$ cat src/rtl/adbg_pkg.sv
// Shared constants and helpers for the adbg module-select logic.
// The status chain is only built when ADBG_SELECT_STATUS_EN is defined.
package adbg_pkg;

  // Status word layout: ID field at the bottom, flag bits stacked directly above it.
  localparam int STAT_ID_LSB  = 0;
  localparam int STAT_VALID   = 0;
  localparam int STAT_ERR_RNG = 1;
  localparam int STAT_ERR_INH = 2;
  localparam int STAT_FLAGS   = 3;

  // Reserved module ID that selects the status chain instead of a module.
  function automatic int status_id(input int id_width);
    return (1 << id_width) - 1;
  endfunction

  // The select-command bit is the most recently shifted-in bit of the data register.
  function automatic int sel_cmd_pos(input int shift_len);
    return shift_len - 1;
  endfunction

endpackage

$ cat src/rtl/adbg_status_chain.sv
// Capture/shift status register read over JTAG in status mode.
// Instantiated by adbg_chain_select only when ADBG_SELECT_STATUS_EN is defined.
module adbg_status_chain
  import adbg_pkg::*;
#(
  parameter int ID_WIDTH = 5
) (
  input  logic                           tck_i,
  input  logic                           trst_i,
  input  logic                           capture_i,
  input  logic                           shift_i,
  input  logic [ID_WIDTH+STAT_FLAGS-1:0] status_word_i,
  output logic                           tdo_o
);

  localparam int W = ID_WIDTH + STAT_FLAGS;

  logic [W-1:0] stat_sr;

  // Capture wins over shift; shifting drains LSB first with zero fill.
  always_ff @(posedge tck_i or posedge trst_i) begin
    if (trst_i) begin
      stat_sr <= '0;
    end else if (capture_i) begin
      stat_sr <= status_word_i;
    end else if (shift_i) begin
      stat_sr <= {1'b0, stat_sr[W-1:1]};
    end
  end

  assign tdo_o = stat_sr[0];

endmodule

$ cat src/rtl/adbg_chain_select.sv
// Debug module select: JTAG input shift chain, one-hot select decode, TDO mux and sticky errors.
// Optional status chain enabled with `define ADBG_SELECT_STATUS_EN.
module adbg_chain_select
  import adbg_pkg::*;
#(
  parameter int N_MODULES = 5,
  parameter int ID_WIDTH  = 5,
  parameter int SHIFT_LEN = 53
) (
  input  logic                 tck_i,
  input  logic                 trst_i,
  input  logic                 tdi_i,
  output logic                 tdo_o,
  input  logic                 shift_dr_i,
  input  logic                 capture_dr_i,
  input  logic                 update_dr_i,
  input  logic                 debug_select_i,
  output logic [SHIFT_LEN-1:0] data_register_o,
  input  logic [N_MODULES-1:0] module_tdo_i,
  input  logic [N_MODULES-1:0] module_inhibit_i,
  output logic [N_MODULES-1:0] module_select_o,
  output logic                 select_err_o
);

  localparam int                STAT_W    = ID_WIDTH + STAT_FLAGS;
  localparam int                CMD_BIT   = sel_cmd_pos(SHIFT_LEN);
  localparam logic [ID_WIDTH-1:0] STATUS_ID = ID_WIDTH'(status_id(ID_WIDTH));
  localparam logic [ID_WIDTH:0]   N_MOD_LIM = (ID_WIDTH+1)'(N_MODULES);

  logic [SHIFT_LEN-1:0] sr;
  logic [ID_WIDTH-1:0]  id_in;
  logic [ID_WIDTH-1:0]  id_reg;
  logic                 valid;
  logic                 err_inh;
  logic                 err_rng;
  logic                 select_cmd;
  logic                 sel_evt;
  logic                 inhibited;
  logic                 in_range;
  logic                 is_status_id;
  logic                 status_ok;
  logic                 status_mode;
  logic                 stat_tdo;
  logic                 err_clr;
  logic                 set_inh;
  logic                 set_rng;
  logic                 tdo_mod;
  logic [STAT_W-1:0]    status_word;

  assign select_cmd   = sr[CMD_BIT];
  assign id_in        = sr[CMD_BIT-1 -: ID_WIDTH];
  assign sel_evt      = update_dr_i & debug_select_i & select_cmd;
  assign inhibited    = |module_inhibit_i;
  assign in_range     = {1'b0, id_in} < N_MOD_LIM;
  assign is_status_id = (id_in == STATUS_ID);

  always_ff @(posedge tck_i or posedge trst_i) begin
    if (trst_i) begin
      sr <= '0;
    end else if (debug_select_i && shift_dr_i) begin
      sr <= {tdi_i, sr[SHIFT_LEN-1:1]};
    end
  end

  assign data_register_o = sr;

  // Every uninhibited select latches the ID; only in-range IDs drive a module select.
  always_ff @(posedge tck_i or posedge trst_i) begin
    if (trst_i) begin
      id_reg <= '0;
      valid  <= 1'b1;
    end else if (sel_evt && !inhibited) begin
      id_reg <= id_in;
      valid  <= in_range;
    end
  end

  always_comb begin
    status_word = '0;
    status_word[STAT_ID_LSB +: ID_WIDTH]   = id_reg;
    status_word[ID_WIDTH + STAT_VALID]     = valid;
    status_word[ID_WIDTH + STAT_ERR_RNG]   = err_rng;
    status_word[ID_WIDTH + STAT_ERR_INH]   = err_inh;
  end

`ifdef ADBG_SELECT_STATUS_EN
  logic stat_capture;
  logic stat_shift;

  assign status_ok    = is_status_id;
  assign status_mode  = ~valid & (id_reg == STATUS_ID);
  // Update outranks capture if the TAP ever raises both together.
  assign stat_capture = capture_dr_i & debug_select_i & ~update_dr_i & status_mode;
  assign stat_shift   = shift_dr_i & debug_select_i & status_mode;
  assign err_clr      = stat_capture;

  adbg_status_chain #(
    .ID_WIDTH (ID_WIDTH)
  ) u_status_chain (
    .tck_i         (tck_i),
    .trst_i        (trst_i),
    .capture_i     (stat_capture),
    .shift_i       (stat_shift),
    .status_word_i (status_word),
    .tdo_o         (stat_tdo)
  );
`else
  logic unused_status;

  assign status_ok     = 1'b0;
  assign status_mode   = 1'b0;
  assign stat_tdo      = 1'b0;
  assign err_clr       = sel_evt & ~inhibited & in_range;
  assign unused_status = ^{capture_dr_i, status_word, is_status_id};
`endif

  assign set_inh = sel_evt & inhibited;
  assign set_rng = sel_evt & ~inhibited & ~in_range & ~status_ok;

  // Sticky flags: a set in the same cycle as a clear wins.
  always_ff @(posedge tck_i or posedge trst_i) begin
    if (trst_i) begin
      err_inh <= 1'b0;
      err_rng <= 1'b0;
    end else begin
      err_inh <= set_inh | (err_inh & ~err_clr);
      err_rng <= set_rng | (err_rng & ~err_clr);
    end
  end

  assign select_err_o = err_inh | err_rng;

  always_comb begin
    module_select_o = '0;
    tdo_mod         = 1'b0;
    for (int i = 0; i < N_MODULES; i++) begin
      if (valid && (id_reg == ID_WIDTH'(i))) begin
        module_select_o[i] = 1'b1;
        tdo_mod            = module_tdo_i[i];
      end
    end
  end

  assign tdo_o = valid ? tdo_mod : (status_mode & stat_tdo);

endmodule

$ cat config.mk
export PLATFORM = asap7
export DESIGN_NAME = adbg_chain_select
export DESIGN_NICKNAME = d
export VERILOG_FILES = /design/src/rtl/adbg_pkg.sv /design/src/rtl/adbg_status_chain.sv /design/src/rtl/adbg_chain_select.sv
export SDC_FILE = /design/constraint.sdc
export NUM_CORES = 1
export LEC_CHECK = 0
export ABC_AREA = 1
export ABC_CLOCK_PERIOD_IN_PS = 301
export BUFFER_PORTS_ARGS = -buffer_cell BUFx2_ASAP7_75t_R
export CORE_MARGIN = 1
export CORE_UTILIZATION = 40
export CORNER = TC
export CTS_CLUSTER_DIAMETER = 15
export DETAILED_ROUTE_END_ITERATION = 8
export HOLD_SLACK_MARGIN = 8.0
export PLACE_DENSITY = 0.72
export SYNTH_ARGS = -nofsm -noshare
export SYNTH_HDL_FRONTEND = slang
export SYNTH_SLANG_ARGS = --single-unit
export TNS_END_PERCENT = 5
$ cat constraint.sdc
# times in ps, capacitances in fF
create_clock -name tck_i -period 301 [get_ports tck_i]
set_input_delay 45.15 -clock tck_i [delete_from_list [all_inputs] [get_ports tck_i]]
set_output_delay 45.15 -clock tck_i [all_outputs]
set_load 5 [all_outputs]
==> results summary, run 1 <==
The flow ran to the end, but the final reports show violations. The final reports fail on negative setup slack. The clock slew at the register clock pins of the worst setup and hold paths came out at 32 ps. Setup slack on the worst reg-to-reg path comes out at 63 ps.

The sequential cell area in the final layout came out at 23.1 µm². The post-route netlist has 28.8% of its cells at a drive strength greater than 1. The final estimated routing congestion in global placement came out at 0.516.

The standard-cell row count is 37. After synthesis, the cell types taking the most area are DFFASRHQNx1 54%, NOR2x1 13%, AO21x1 11%. The number of flip-flops in the largest register came out at 53.

The number of optimization iterations in the first detailed-route pass came out at 4. The post-route worst setup slack is -9.59 ps. The largest net degree at the start of global routing came out at 42. The area of the die is 152 µm².

STA puts the critical path data arrival time at 265 ps. Global routing used 6.29% of the available tracks across all layers. In this run the worst path has a maximum fanout of 2. The horizontal extent of the die is 12.3 µm.

The multi-input gate area in the final layout is 15.4 µm². The number of distinct library cells after synthesis came out at 25. The core region is 102 µm². The critical path in this run is classified as register to primary output. The mean routed wirelength per cell is 1.43 µm. Across the VDD grid, the largest voltage drop is 3.73 mV.

The share of the cycle needed by the critical path after routing is 103%. The share of the synthesized area in the top cell type came out at 54.3%. STA classifies the critical path endpoint as a primary output. The areal power density over the cells is 13800 mW/mm². The number of buffer cells added on primary ports came out at 75. The static leakage is 38.4 nW. The count of endpoints failing hold in the final timing report was 0. At the end of the flow, the number of nets in the layout was 460.

The count of synthesis-stage warnings from yosys is 1. The clock network latency to the later pin of the worst-skew pair came out at 62 ps. The root buffer cell is BUFx2.

The number of standard cells after synthesis is 291. The growth of design area from synthesis to finish is 30.2%. The tightest min-delay check is of the input port to register type. The number of buffers created by CTS is 9.

The sequential share of the synthesized area came out at 54.3%. The number of global-route vias before repair is 2735. The cell type with the largest total area after synthesis is DFFASRHQNx1. The max-slew violation count is 0. The number of violations of the max-capacitance limit came out at 0.

The termination of the worst setup path is tdo_o. The overall overflow remaining after global route is 0. The vertical die dimension is 12.3 µm. The cell area after synthesis came out at 42.6 µm².

The global-route wire length before repair came out at 1230 µm. Dividing the synthesized area by the synthesized cell count gives 0.146 µm². The initial cell density of the core is 41.5%. The pre-CTS worst setup slack is 42.6 ps. The length of routed M3 wiring came out at 359 µm. For this block, the initial DRC count from the detailed router was 68. The worst relative slew slack is 66.7%. Cells fill 54.1% of the core in the end.

The detailed-routing wirelength on M2 is 266 µm. The routed wire length on M4 is 83 µm. The flop and latch count out of synthesis came out at 61.

The total setup violations reported at the end of the flow came out at 2. The half-perimeter wire length after placement came out at 540 µm. TritonCTS built the clock tree.

Clock tree synthesis found a total of 61 sinks. For this block, the routed nets add up to 748 µm of wire. The count of unresolved DRC violations after routing came out at 0. After filler insertion, the fill cell instance count of the layout stands at 559. The pin slew with the least headroom to its limit came out at 107 ps. The most critical setup path has its startpoint at id_reg[4]. The longest clock path from root to sink contains 2 buffers. For the worst setup path, the data required time is 256 ps. STA classifies the critical path startpoint as a register.

The number of I/O pins is 77. On the final layout, the worst clock skew is 5.49 ps. The number of cells on the worst reg-to-reg path is 6. The final critical-path required period is 311 ps.

The total number of vias is 2821. The count of nets left with antenna violations once routing finished came out at 0. The highest attainable clock frequency came out at 3220 MHz.

Setup repair after global routing could not meet its margin everywhere. The endpoint identified for the worst register-to-register timing path is err_rng. The routed via count divided by cell count is 5.40.

The reg-to-reg startpoint is data_register_o[52]. The H-tree generated during clock tree synthesis spans 3 levels. The diode insertion count for antenna repair is 0.
-- cell usage after synthesis --
| cell type | n |
|---|---|
| AND2x2 | 2 |
| AND2x4 | 1 |
| AND3x1 | 2 |
| AND4x1 | 1 |
| AO21x1 | 55 |
| AOI21x1 | 3 |
| BUFx12f | 1 |
| BUFx2 | 2 |
| BUFx3 | 9 |
| BUFx6f | 1 |
| DFFASRHQNx1 | 61 |
| INVx1 | 57 |
| INVx2 | 2 |
| INVx3 | 2 |
| INVx4 | 1 |
| NAND2x1 | 10 |
| NAND2x2 | 3 |
| NAND3x1 | 2 |
| NAND3x2 | 3 |
| NOR2x1 | 61 |
| NOR2x2 | 2 |
| NOR3x1 | 2 |
| NOR3x2 | 1 |
| OAI21x1 | 6 |
| TIEHIx1 | 1 |
-- per-stage QoR --
| stage | total power, mW | area, µm² | TNS [ps] | hold slack [ps] | instances |
|---|---|---|---|---|---|
| 3_3_place_gp | 0.570 | 52.0 | 0 | 56.1 | 491 |
| 6_report | 0.764 | 55.4 | -10.0 | 15.7 | 522 |
| 3_5_place_dp | 0.572 | 52.0 | 0 | 56.7 | 491 |
| 2_1_floorplan | 0.501 | 45.2 | 0 | 53.0 | 351 |
| 4_1_cts | 0.766 | 55.0 | -11.6 | 13.8 | 519 |
| 5_1_grt | 0.792 | 55.4 | -34.6 | 8.26 | 522 |
-- power by group --
part	switching [mW]	total, mW	internal (mW)
sequential	0.0407	0.288	0.248
combinational	0.177	0.285	0.108
clock	0.0854	0.191	0.106
total	0.303	0.764	0.461
-- cell families after synthesis --
group                  synth area share [%]
AOI/OAI and AO/OA                      13.8
buffers and inverters                  9.83
DFF                                    54.3
other                                 0.103
and+or+nand+nor                        22.0
-- layout by cell type, fill, tap and decap left out --
| master | n |
|---|---|
| AND2x2 | 1 |
| AND2x4 | 2 |
| AND3x1 | 2 |
| AND4x1 | 1 |
| AO21x1 | 55 |
| AOI21x1 | 3 |
| BUFx10 | 4 |
| BUFx2 | 85 |
| BUFx3 | 15 |
| BUFx6f | 2 |
| BUFx8 | 3 |
| DFFASRHQNx1 | 61 |
| INVx1 | 56 |
| INVx2 | 3 |
| INVx3 | 3 |
| INVx4 | 1 |
| NAND2x1 | 10 |
| NAND2x2 | 3 |
| NAND3x1 | 2 |
| NAND3x2 | 3 |
| NOR2x1 | 61 |
| NOR2x2 | 2 |
| NOR3x1 | 1 |
| NOR3x2 | 2 |
| OAI21x1 | 6 |
| TIEHIx1 | 61 |
-- worst min-delay path by stage --
stage	start	to	slack [ps]	cells past startpoint
detailed placement	trst_i	data_register_o[40]	57	2
global route	tdi_i	data_register_o[52]	8	3
finish	tdi_i	data_register_o[52]	16	3
floorplan	tdi_i	data_register_o[52]	53	1
CTS	tdi_i	data_register_o[52]	14	3
global placement	trst_i	data_register_o[40]	56	2
-- area by class of cell --
type	instances	area share (%)
Multi-Input combinational cell	154	27.8
Inverter	62	5.16
Tie cell	61	4.81
Tap cell	74	3.89
Clock inverter	1	0.132
Clock buffer	15	3.24
Sequential cell	61	41.7
Timing Repair Buffer	94	13.3
-- worst max-delay path, cell delays in order (launching register included) --
cell and delay [ps]:
DFFASRHQNx1 73, BUFx3 26, NAND2x1 15, NOR2x1 15, NAND3x1 16, NAND2x1 13, NOR2x1 12, NAND2x1 9
BUFx3 23
-- metal layers --
| metal | up-vias | GRT usage (%) | share of wire [%] |
|---|---|---|---|
| M1 | 1114 | - | - |
| M2 | 1521 | 12.9 | 36 |
| M3 | 135 | 12.0 | 48 |
| M4 | 51 | 3.57 | 11 |
| M5 | 0 | 2.65 | 5.2 |
| M6 | 0 | 0 | 0 |
| M7 | - | 0 | 0 |
-- repair_timing --
action	CTS	global route
setup buffers	9	3
hold endpoints to repair	9	0
pin swaps	2	2
hold buffers	3	0
endpoints found under the setup margin	1	3
cloned	0	0
resized for setup	1	3
(Power assumes the default switching activity.)
==> run 2, diff against run 1 <==
Settings changed: ABC_AREA 1 to default, PLACE_DENSITY 0.72 to 0.73.
==> results summary, run 2 <==
The run finished, with violations left. The final reports fail on negative setup slack. The area share of fa/ha/maj cells after synthesis is 0% (unchanged). The kind of critical path is register to primary output. The endpoint kind of the worst setup timing path is a primary output. The number of cells after detailed placement came out at 474 (-3.5%). Leaving out fill and tap cells, the most frequent cell in the layout is BUFx2. The half-perimeter wire length after placement is 519 µm (-3.8%). The vertical die dimension came out at 12.0 µm (-2.3%). The setup skew after layout came out at 5.58 ps (+0.0960 ps). The count of H-tree levels built during CTS was 3 (unchanged). The clock network latency to the later pin of the worst-skew pair was 62 ps (about the same).

The share of the cycle needed by the critical path after routing came out at 100% (-2.9 points). The clock tree buffer depth came out at 2 (unchanged). The commonest cells after synthesis are 61 x DFFASRHQNx1, 61 x NAND2x1, 58 x INVx1, 58 x OA21x2, 7 x BUFx2. The simple logic cell fraction of the synthesized area came out at 17.1% (-4.8 points). The pin slew with the least headroom to its limit came to 302 ps (+195 ps). The share of final-layout standard cells stronger than drive strength 1 came out at 39.2% (+10 points). The growth of design area from synthesis to finish is 30.3% (about the same). The clock slew at the register clock pins of the worst setup and hold paths came out at 32 ps (about the same). The count of filler cells inserted in the layout came out at 550 (-1.6%). The number of nets in the layout came out at 435 (-5.4%). The area of the die came to 145 µm² (-4.5%). The mean routed wirelength per cell is 1.47 µm (+2.9%). The count of synthesis-stage warnings from yosys is 1 (unchanged). The number of violations of the max-capacitance limit came out at 0 (unchanged).

The number of global-route vias before repair is 2709 (-0.95%). The diode insertion count for antenna repair is 0 (unchanged). The worst slack on hold paths is 12.7 ps (-3.01 ps). The number of distinct library cells after synthesis is 18 (-28%).

The path class of the tightest hold or removal check is input port to async pin. The sequential share of the synthesized area came out at 57.4% (+3.1 points). The cell area after synthesis was 40.3 µm² (-5.3%).

The final cell count without fillers is 495 (-5.2%). The max-slew violation count is 0 (unchanged). The CTS sink count came to 61 (unchanged). The largest net degree at the start of global routing came to 107 (+150%).

The global-route wire length before repair is 1230 µm (+0.65%). The length of routed M3 wiring came out at 347 µm (-3.3%). The cell area after layout is 52.5 µm² (-5.3%). The worst setup path is launched from a register. The peak ir drop on the vdd network came out at 3.74 mV (+0.19%).

The post-synthesis async set-or-reset flop share was 100% (unchanged). The wire length reported by the detailed router is 730 µm (-2.4%). The largest total area in the synthesized netlist belongs to DFFASRHQNx1. The overall global routing resource usage is 6.40% (+0.11 points).

The overall overflow remaining after global route came out at 0 (unchanged). The total number of vias came out at 2757 (-2.3%). The data arrival time of the critical path is 257 ps (-9 ps). The initial cell density of the core came out at 41.5% (about the same). By area the synthesized netlist is led by DFFASRHQNx1 57%, OA21x2 15%, NAND2x1 13%. The core outline area came out at 97.1 µm² (-5.3%).

The count of endpoints failing hold in the final timing report came to 0 (unchanged). CTS placed an instance of BUFx2 at the clock tree root. The routed wire length on M4 came out at 73 µm (-12%). The pre-CTS worst setup slack came out at 58.4 ps (+15.8 ps).

The post-route worst setup slack was -0.809 ps (+8.79 ps). The worst relative slew slack is 5.64% (-61 points). The number of standard cells after synthesis is 275 (-5.5%). The DRC violation total after the first TritonRoute iteration is 85 (+25%). The highest routing layer actually used is M5.

The horizontal extent of the die came out at 12.0 µm (-2.3%). The number of optimization iterations in the first detailed-route pass came to 2 (-2). The post-synthesis compound-gate area fraction is 16.9% (+3.2 points). The placed cell area is 50.1 µm² (-3.7%). In the layout the commonest cells are 84 x BUFx2, 61 x NAND2x1, 61 x DFFASRHQNx1, 61 x TIEHIx1, 58 x OA21x2. The routed via count divided by cell count is 5.57 (+3.1%). The standard-cell row count came to 36 (-2.7%). TritonCTS built the clock tree. The mean cell area of the mapped netlist came out at 0.146 µm² (+0.16%). The number of I/O pins is 77 (unchanged).

The number of flip-flops in the largest register was 53 (unchanged). Setup repair after global routing could not meet its margin everywhere. The static leakage is 41.5 nW (+8.1%). Among all flip-flop cells after synthesis, the most frequent one is DFFASRHQNx1.

The areal power density over the cells is 15000 mW/mm² (+8.5%). The flop and latch count out of synthesis is 61 (unchanged). The required time at the endpoint of the critical path came out at 256 ps (about the same). The number of buffers created by CTS is 9 (unchanged).

The final estimated routing congestion in global placement came out at 0.530 (+2.8%). The worst-path maximum fanout is 4 (+2). The synthesized-area fraction occupied by xor and xnor cells is 0% (unchanged). The detailed-routing wirelength on M2 came out at 285 µm (+7.1%). The main combinational cell family by area after synthesis is simple AND/OR/NAND/NOR gates. The final antenna-violating net count is 0 (unchanged). The share of the synthesized area in the top cell type is 57.4% (+3.1 points). The final critical-path required period was 302 ps (-8.79 ps). The total power consumption of the routed design came out at 0.785 mW (+2.8%). The number of buffer cells added on primary ports came out at 75 (unchanged).

The count of unresolved DRC violations after routing is 0 (unchanged). The total setup violations reported at the end of the flow is 1 (-1). The highest attainable clock frequency is 3310 MHz (+2.9%).
run 2: cell types whose count changed after synthesis, moves of 4 or more:
cell     change
AND3x1       +4
AO21x1      -50
BUFx2        +5
BUFx3        -5
NAND2x1     +51
NOR2x1      -61
OA21x2      +58
OAI21x1      -6
run 2: logic make-up (layout without fill, tap and decap cells):
group,count (synthesis),after routing
other cells,1,61
simple gates,77,77
compound gates,67,67
flops,61,61
buf+inv,69,157
run 2: worst max-delay path, stage by stage, from the launching register on:
cell,delay [ps]
DFFASRHQNx1,78
BUFx3,29
AND2x4,18
AO21x1,20
AO22x1,25
BUFx3,24
run 2: final cells by class:
cell class,count,area [µm²],area share (%)
flip-flops and latches,61,23.1,44.1
clock inverters,1,0.0729,0.139
repair buffers,83,6.44,12.3
tie cells,61,2.67,5.08
well taps,72,2.10,4.00
clock buffers,15,1.72,3.28
multi-input cells,144,13.8,26.3
inverters,58,2.57,4.89
run 2: worst paths after layout:
path | cells after the start | start | slack (ps) | endpoint
max | 5 | id_reg[0] | -0.8 | tdo_o
min | 3 | trst_i | 13 | data_register_o[40]
max reg2reg | 4 | data_register_o[48] | 106 | valid
min reg2reg | 1 | err_rng | 60 | err_rng
max in group asynchronous | 4 | trst_i | 208 | data_register_o[38]
min in group tck_i | 3 | tdi_i | 20 | data_register_o[52]
run 2: report_power, final:
part | total [mW] | switching, mW | internal [mW]
sequential | 0.327 | 0.0381 | 0.289
combinational | 0.273 | 0.161 | 0.112
clock | 0.185 | 0.0849 | 0.101
total | 0.785 | 0.284 | 0.502
run 2: routing by layer:
metal	track usage (%)	vias up
M1	-	1067
M2	14.0	1516
M3	11.9	131
M4	3.48	43
M5	2.30	0
M6	0	0
M7	0	-
run 2: per-stage QoR:
stage / TNS [ps] / utilization, %
after floorplan: 0 / -
after global placement: 0 / 51.6
after detailed placement: 0 / 51.6
after CTS: -3.10 / 53.8
after global routing: -13.3 / 54.0
final: -0.809 / 54.0
run 2: timing repair:
| item | CTS | global route |
|---|---|---|
| endpoints found under the setup margin | 1 | 3 |
| resized for setup | 3 | 5 |
| pin swaps | 2 | 2 |
| endpoints found under the hold margin | 18 | 0 |
| hold buffers | 2 | 0 |
| setup buffers | 2 | 1 |
==> run 3, diff against run 2 <==
Settings changed: ABC_CLOCK_PERIOD_IN_PS 301 to 310, CAP_MARGIN from default to 20.
Clock period 301 ps to 310 ps, I/O delays scaled along.
==> results summary, run 3 (synthesis results as in run 2) <==
The horizontal extent of the die is 12.0 µm (unchanged). The final antenna-violating net count is 0 (unchanged). The pre-CTS worst setup slack came to 63.8 ps (+5.42 ps). The share of the cycle needed by the critical path after routing is 97.3%.

The endpoint kind of the worst setup timing path is a primary output. The setup skew after layout came out at 6.66 ps (+1.08 ps). The CTS sink count came to 61 (unchanged).

The slack of the worst reg-to-reg path is 116 ps (+10 ps). The clock network latency to the later pin of the worst-skew pair came out at 62 ps (about the same). The static leakage came out at 40.4 nW (-2.7%). The number of optimization iterations in the first detailed-route pass is 3 (+1). Setup repair after global routing could not meet its margin everywhere. The highest attainable clock frequency is 3320 MHz. The clock tree buffer depth came out at 2 (unchanged). The half-perimeter wire length after placement is 509 µm (-2.0%).

The mean routed wirelength per cell was 1.47 µm (about the same). The number of flip-flops in the largest register came out at 53 (unchanged). The sequential share of power came to 43.5% (+1.8 points). The routed via count divided by cell count came to 5.62 (+0.97%). The overall global routing resource usage is 6.36% (-0.039 points).

The number of global-route vias before repair was 2755 (+1.7%). The internal power component was 0.452 mW (-9.9%). The class of the worst hold path is input port to async pin. The most common library cell in the layout ignoring fill and taps is BUFx2.

The worst setup path is launched from a register. The net switching power of the design came out at 0.277 mW (-2.3%). The top cell types in the final layout, fill and taps aside, are 84 x BUFx2, 61 x NAND2x1, 61 x DFFASRHQNx1, 61 x TIEHIx1, 58 x OA21x2.

The count of unresolved DRC violations after routing came out at 0 (unchanged). The TritonCTS clock tree is done. The final estimated routing congestion in global placement is 0.532 (+0.45%). The total number of vias is 2778 (+0.76%). The area of the die is 145 µm² (unchanged). The number of I/O pins is 77 (unchanged).

The run finished with clean final reports. The worst-path maximum fanout came out at 4 (unchanged). The share of final-layout standard cells stronger than drive strength 1 is 38.9% (-0.38 points). The initial cell density of the core came to 41.5% (unchanged). The growth of design area from synthesis to finish came out at 28.7%. The clock slew at the register clock pins of the worst setup and hold paths came out at 34 ps (+2 ps).

The post-route worst setup slack came out at 8.46 ps (+9.27 ps). The largest net degree at the start of global routing is 107 (unchanged). The core outline area came out at 97.1 µm² (unchanged). The required time at the endpoint of the critical path is 264 ps (+8 ps).

The critical path is of the register to primary output type. The switching share of total power is 38.0% (+1.9 points). The number of buffer cells added on primary ports came out at 75 (unchanged). The areal power density over the cells came to 14100 mW/mm² (-6.1%). The final critical-path required period is 302 ps. The number of violations of the max-capacitance limit is 0 (unchanged). The max-slew violation count came out at 0 (unchanged). The fraction of power consumed by the clock network came out at 20.2% (-3.4 points). The diode insertion count for antenna repair came out at 0 (unchanged). The vertical die dimension came to 12.0 µm (unchanged). The DRC violation total after the first TritonRoute iteration is 55 (-35%).

The overall overflow remaining after global route was 0 (unchanged). The worst slack on hold paths is 10.2 ps (-2.57 ps). Clock tree synthesis selected as its root buffer the cell BUFx2.

The count of endpoints failing hold in the final timing report is 0 (unchanged). Tracing the worst setup path back leads to its startpoint at id_reg[2]. The peak ir drop on the vdd network came to 3.22 mV (-14%). The number of nets in the layout is 434 (-0.23%). The total setup violations reported at the end of the flow was 0 (-1). The reg-to-reg startpoint is data_register_o[48]. The count of H-tree levels built during CTS came out at 3 (unchanged). The worst relative slew slack is 19.4% (+14 points).

The data arrival time of the critical path came out at 255 ps (-2 ps). The fraction of power consumed by combinational cells is 36.3% (+1.6 points). The number of buffers created by CTS is 9 (unchanged). The wire length reported by the detailed router is 728 µm (-0.27%).

The global-route wire length before repair is 1230 µm (unchanged). The pin slew with the least headroom to its limit came to 258 ps (-44.0 ps). The standard-cell row count came to 36 (unchanged).
[run 3: changes by cell type in the layout (fill, tap and decap cells not counted)]
cell / previous run / this run
BUFx10: 5 / 2
BUFx3: 5 / 7
INVx3: 1 / 3
AND2x2: 4 / 5
AND2x4: 1 / 0
BUFx4f: 1 / 0
BUFx6f: 2 / 1
INVx1: 56 / 57
INVx2: 2 / 1
[run 3: stage by stage]
stage	cell area (µm²)	util (%)	instances	power (mW)	setup TNS, ps
final	51.8	53.4	494	0.729	0
after global routing	51.8	53.4	494	0.753	-2.27
after CTS	51.8	53.3	494	0.734	0
after detailed placement	50.1	51.6	474	0.586	0
after global placement	50.1	51.6	474	0.584	0
after floorplan	42.9	-	335	0.521	0
[run 3: layout make-up]
class | instances | area [µm²]
Sequential cell | 61 | 23.1
Tie cell | 61 | 2.67
Multi-Input combinational cell | 144 | 13.7
Inverter | 58 | 2.55
Fill cell | 561 | 45.3
Clock inverter | 3 | 0.219
Tap cell | 72 | 2.10
Clock buffer | 13 | 1.18
Timing Repair Buffer | 82 | 6.28
[run 3: worst paths after layout]
check                      cells past startpoint                   to
max reg2reg                                    4                valid
min                                            2  data_register_o[39]
max in group asynchronous                      3  data_register_o[49]
min reg2reg                                    1              err_rng
min in group tck_i                             3  data_register_o[52]
max                                            5                tdo_o
[run 3: timing repair]
item	in CTS	in global routing
setup buffers	3	0
hold endpoints to repair	1	0
hold buffers	1	0
endpoints found under the setup margin	1	3
resized for setup	0	3
pin swaps	0	1
[run 3: critical path, stage by stage (launching register included)]
cell	delay [ps]
DFFASRHQNx1	75
AND2x2	28
AO21x1	21
AO21x1	20
AO22x1	25
BUFx3	24
[run 3: routing by layer]
| layer | up-vias | routed length, µm | GRT usage, % |
|---|---|---|---|
| M5 | 0 | 30 | 2.50 |
| M6 | 0 | 0 | 0 |
| M4 | 40 | 67 | 3.15 |
| M3 | 130 | 338 | 12.3 |
| M1 | 1065 | - | - |
| M7 | - | 0 | 0 |
| M2 | 1543 | 292 | 13.5 |
[run 3: power groups by stage]
stage | clock network, mW | registers (mW) | logic [mW]
5_1_grt | 0.157 | 0.320 | 0.276
2_1_floorplan | 0 | 0.322 | 0.200
3_5_place_dp | 0 | 0.325 | 0.261
4_1_cts | 0.150 | 0.317 | 0.267
3_3_place_gp | 0 | 0.325 | 0.259
6_report | 0.147 | 0.317 | 0.265
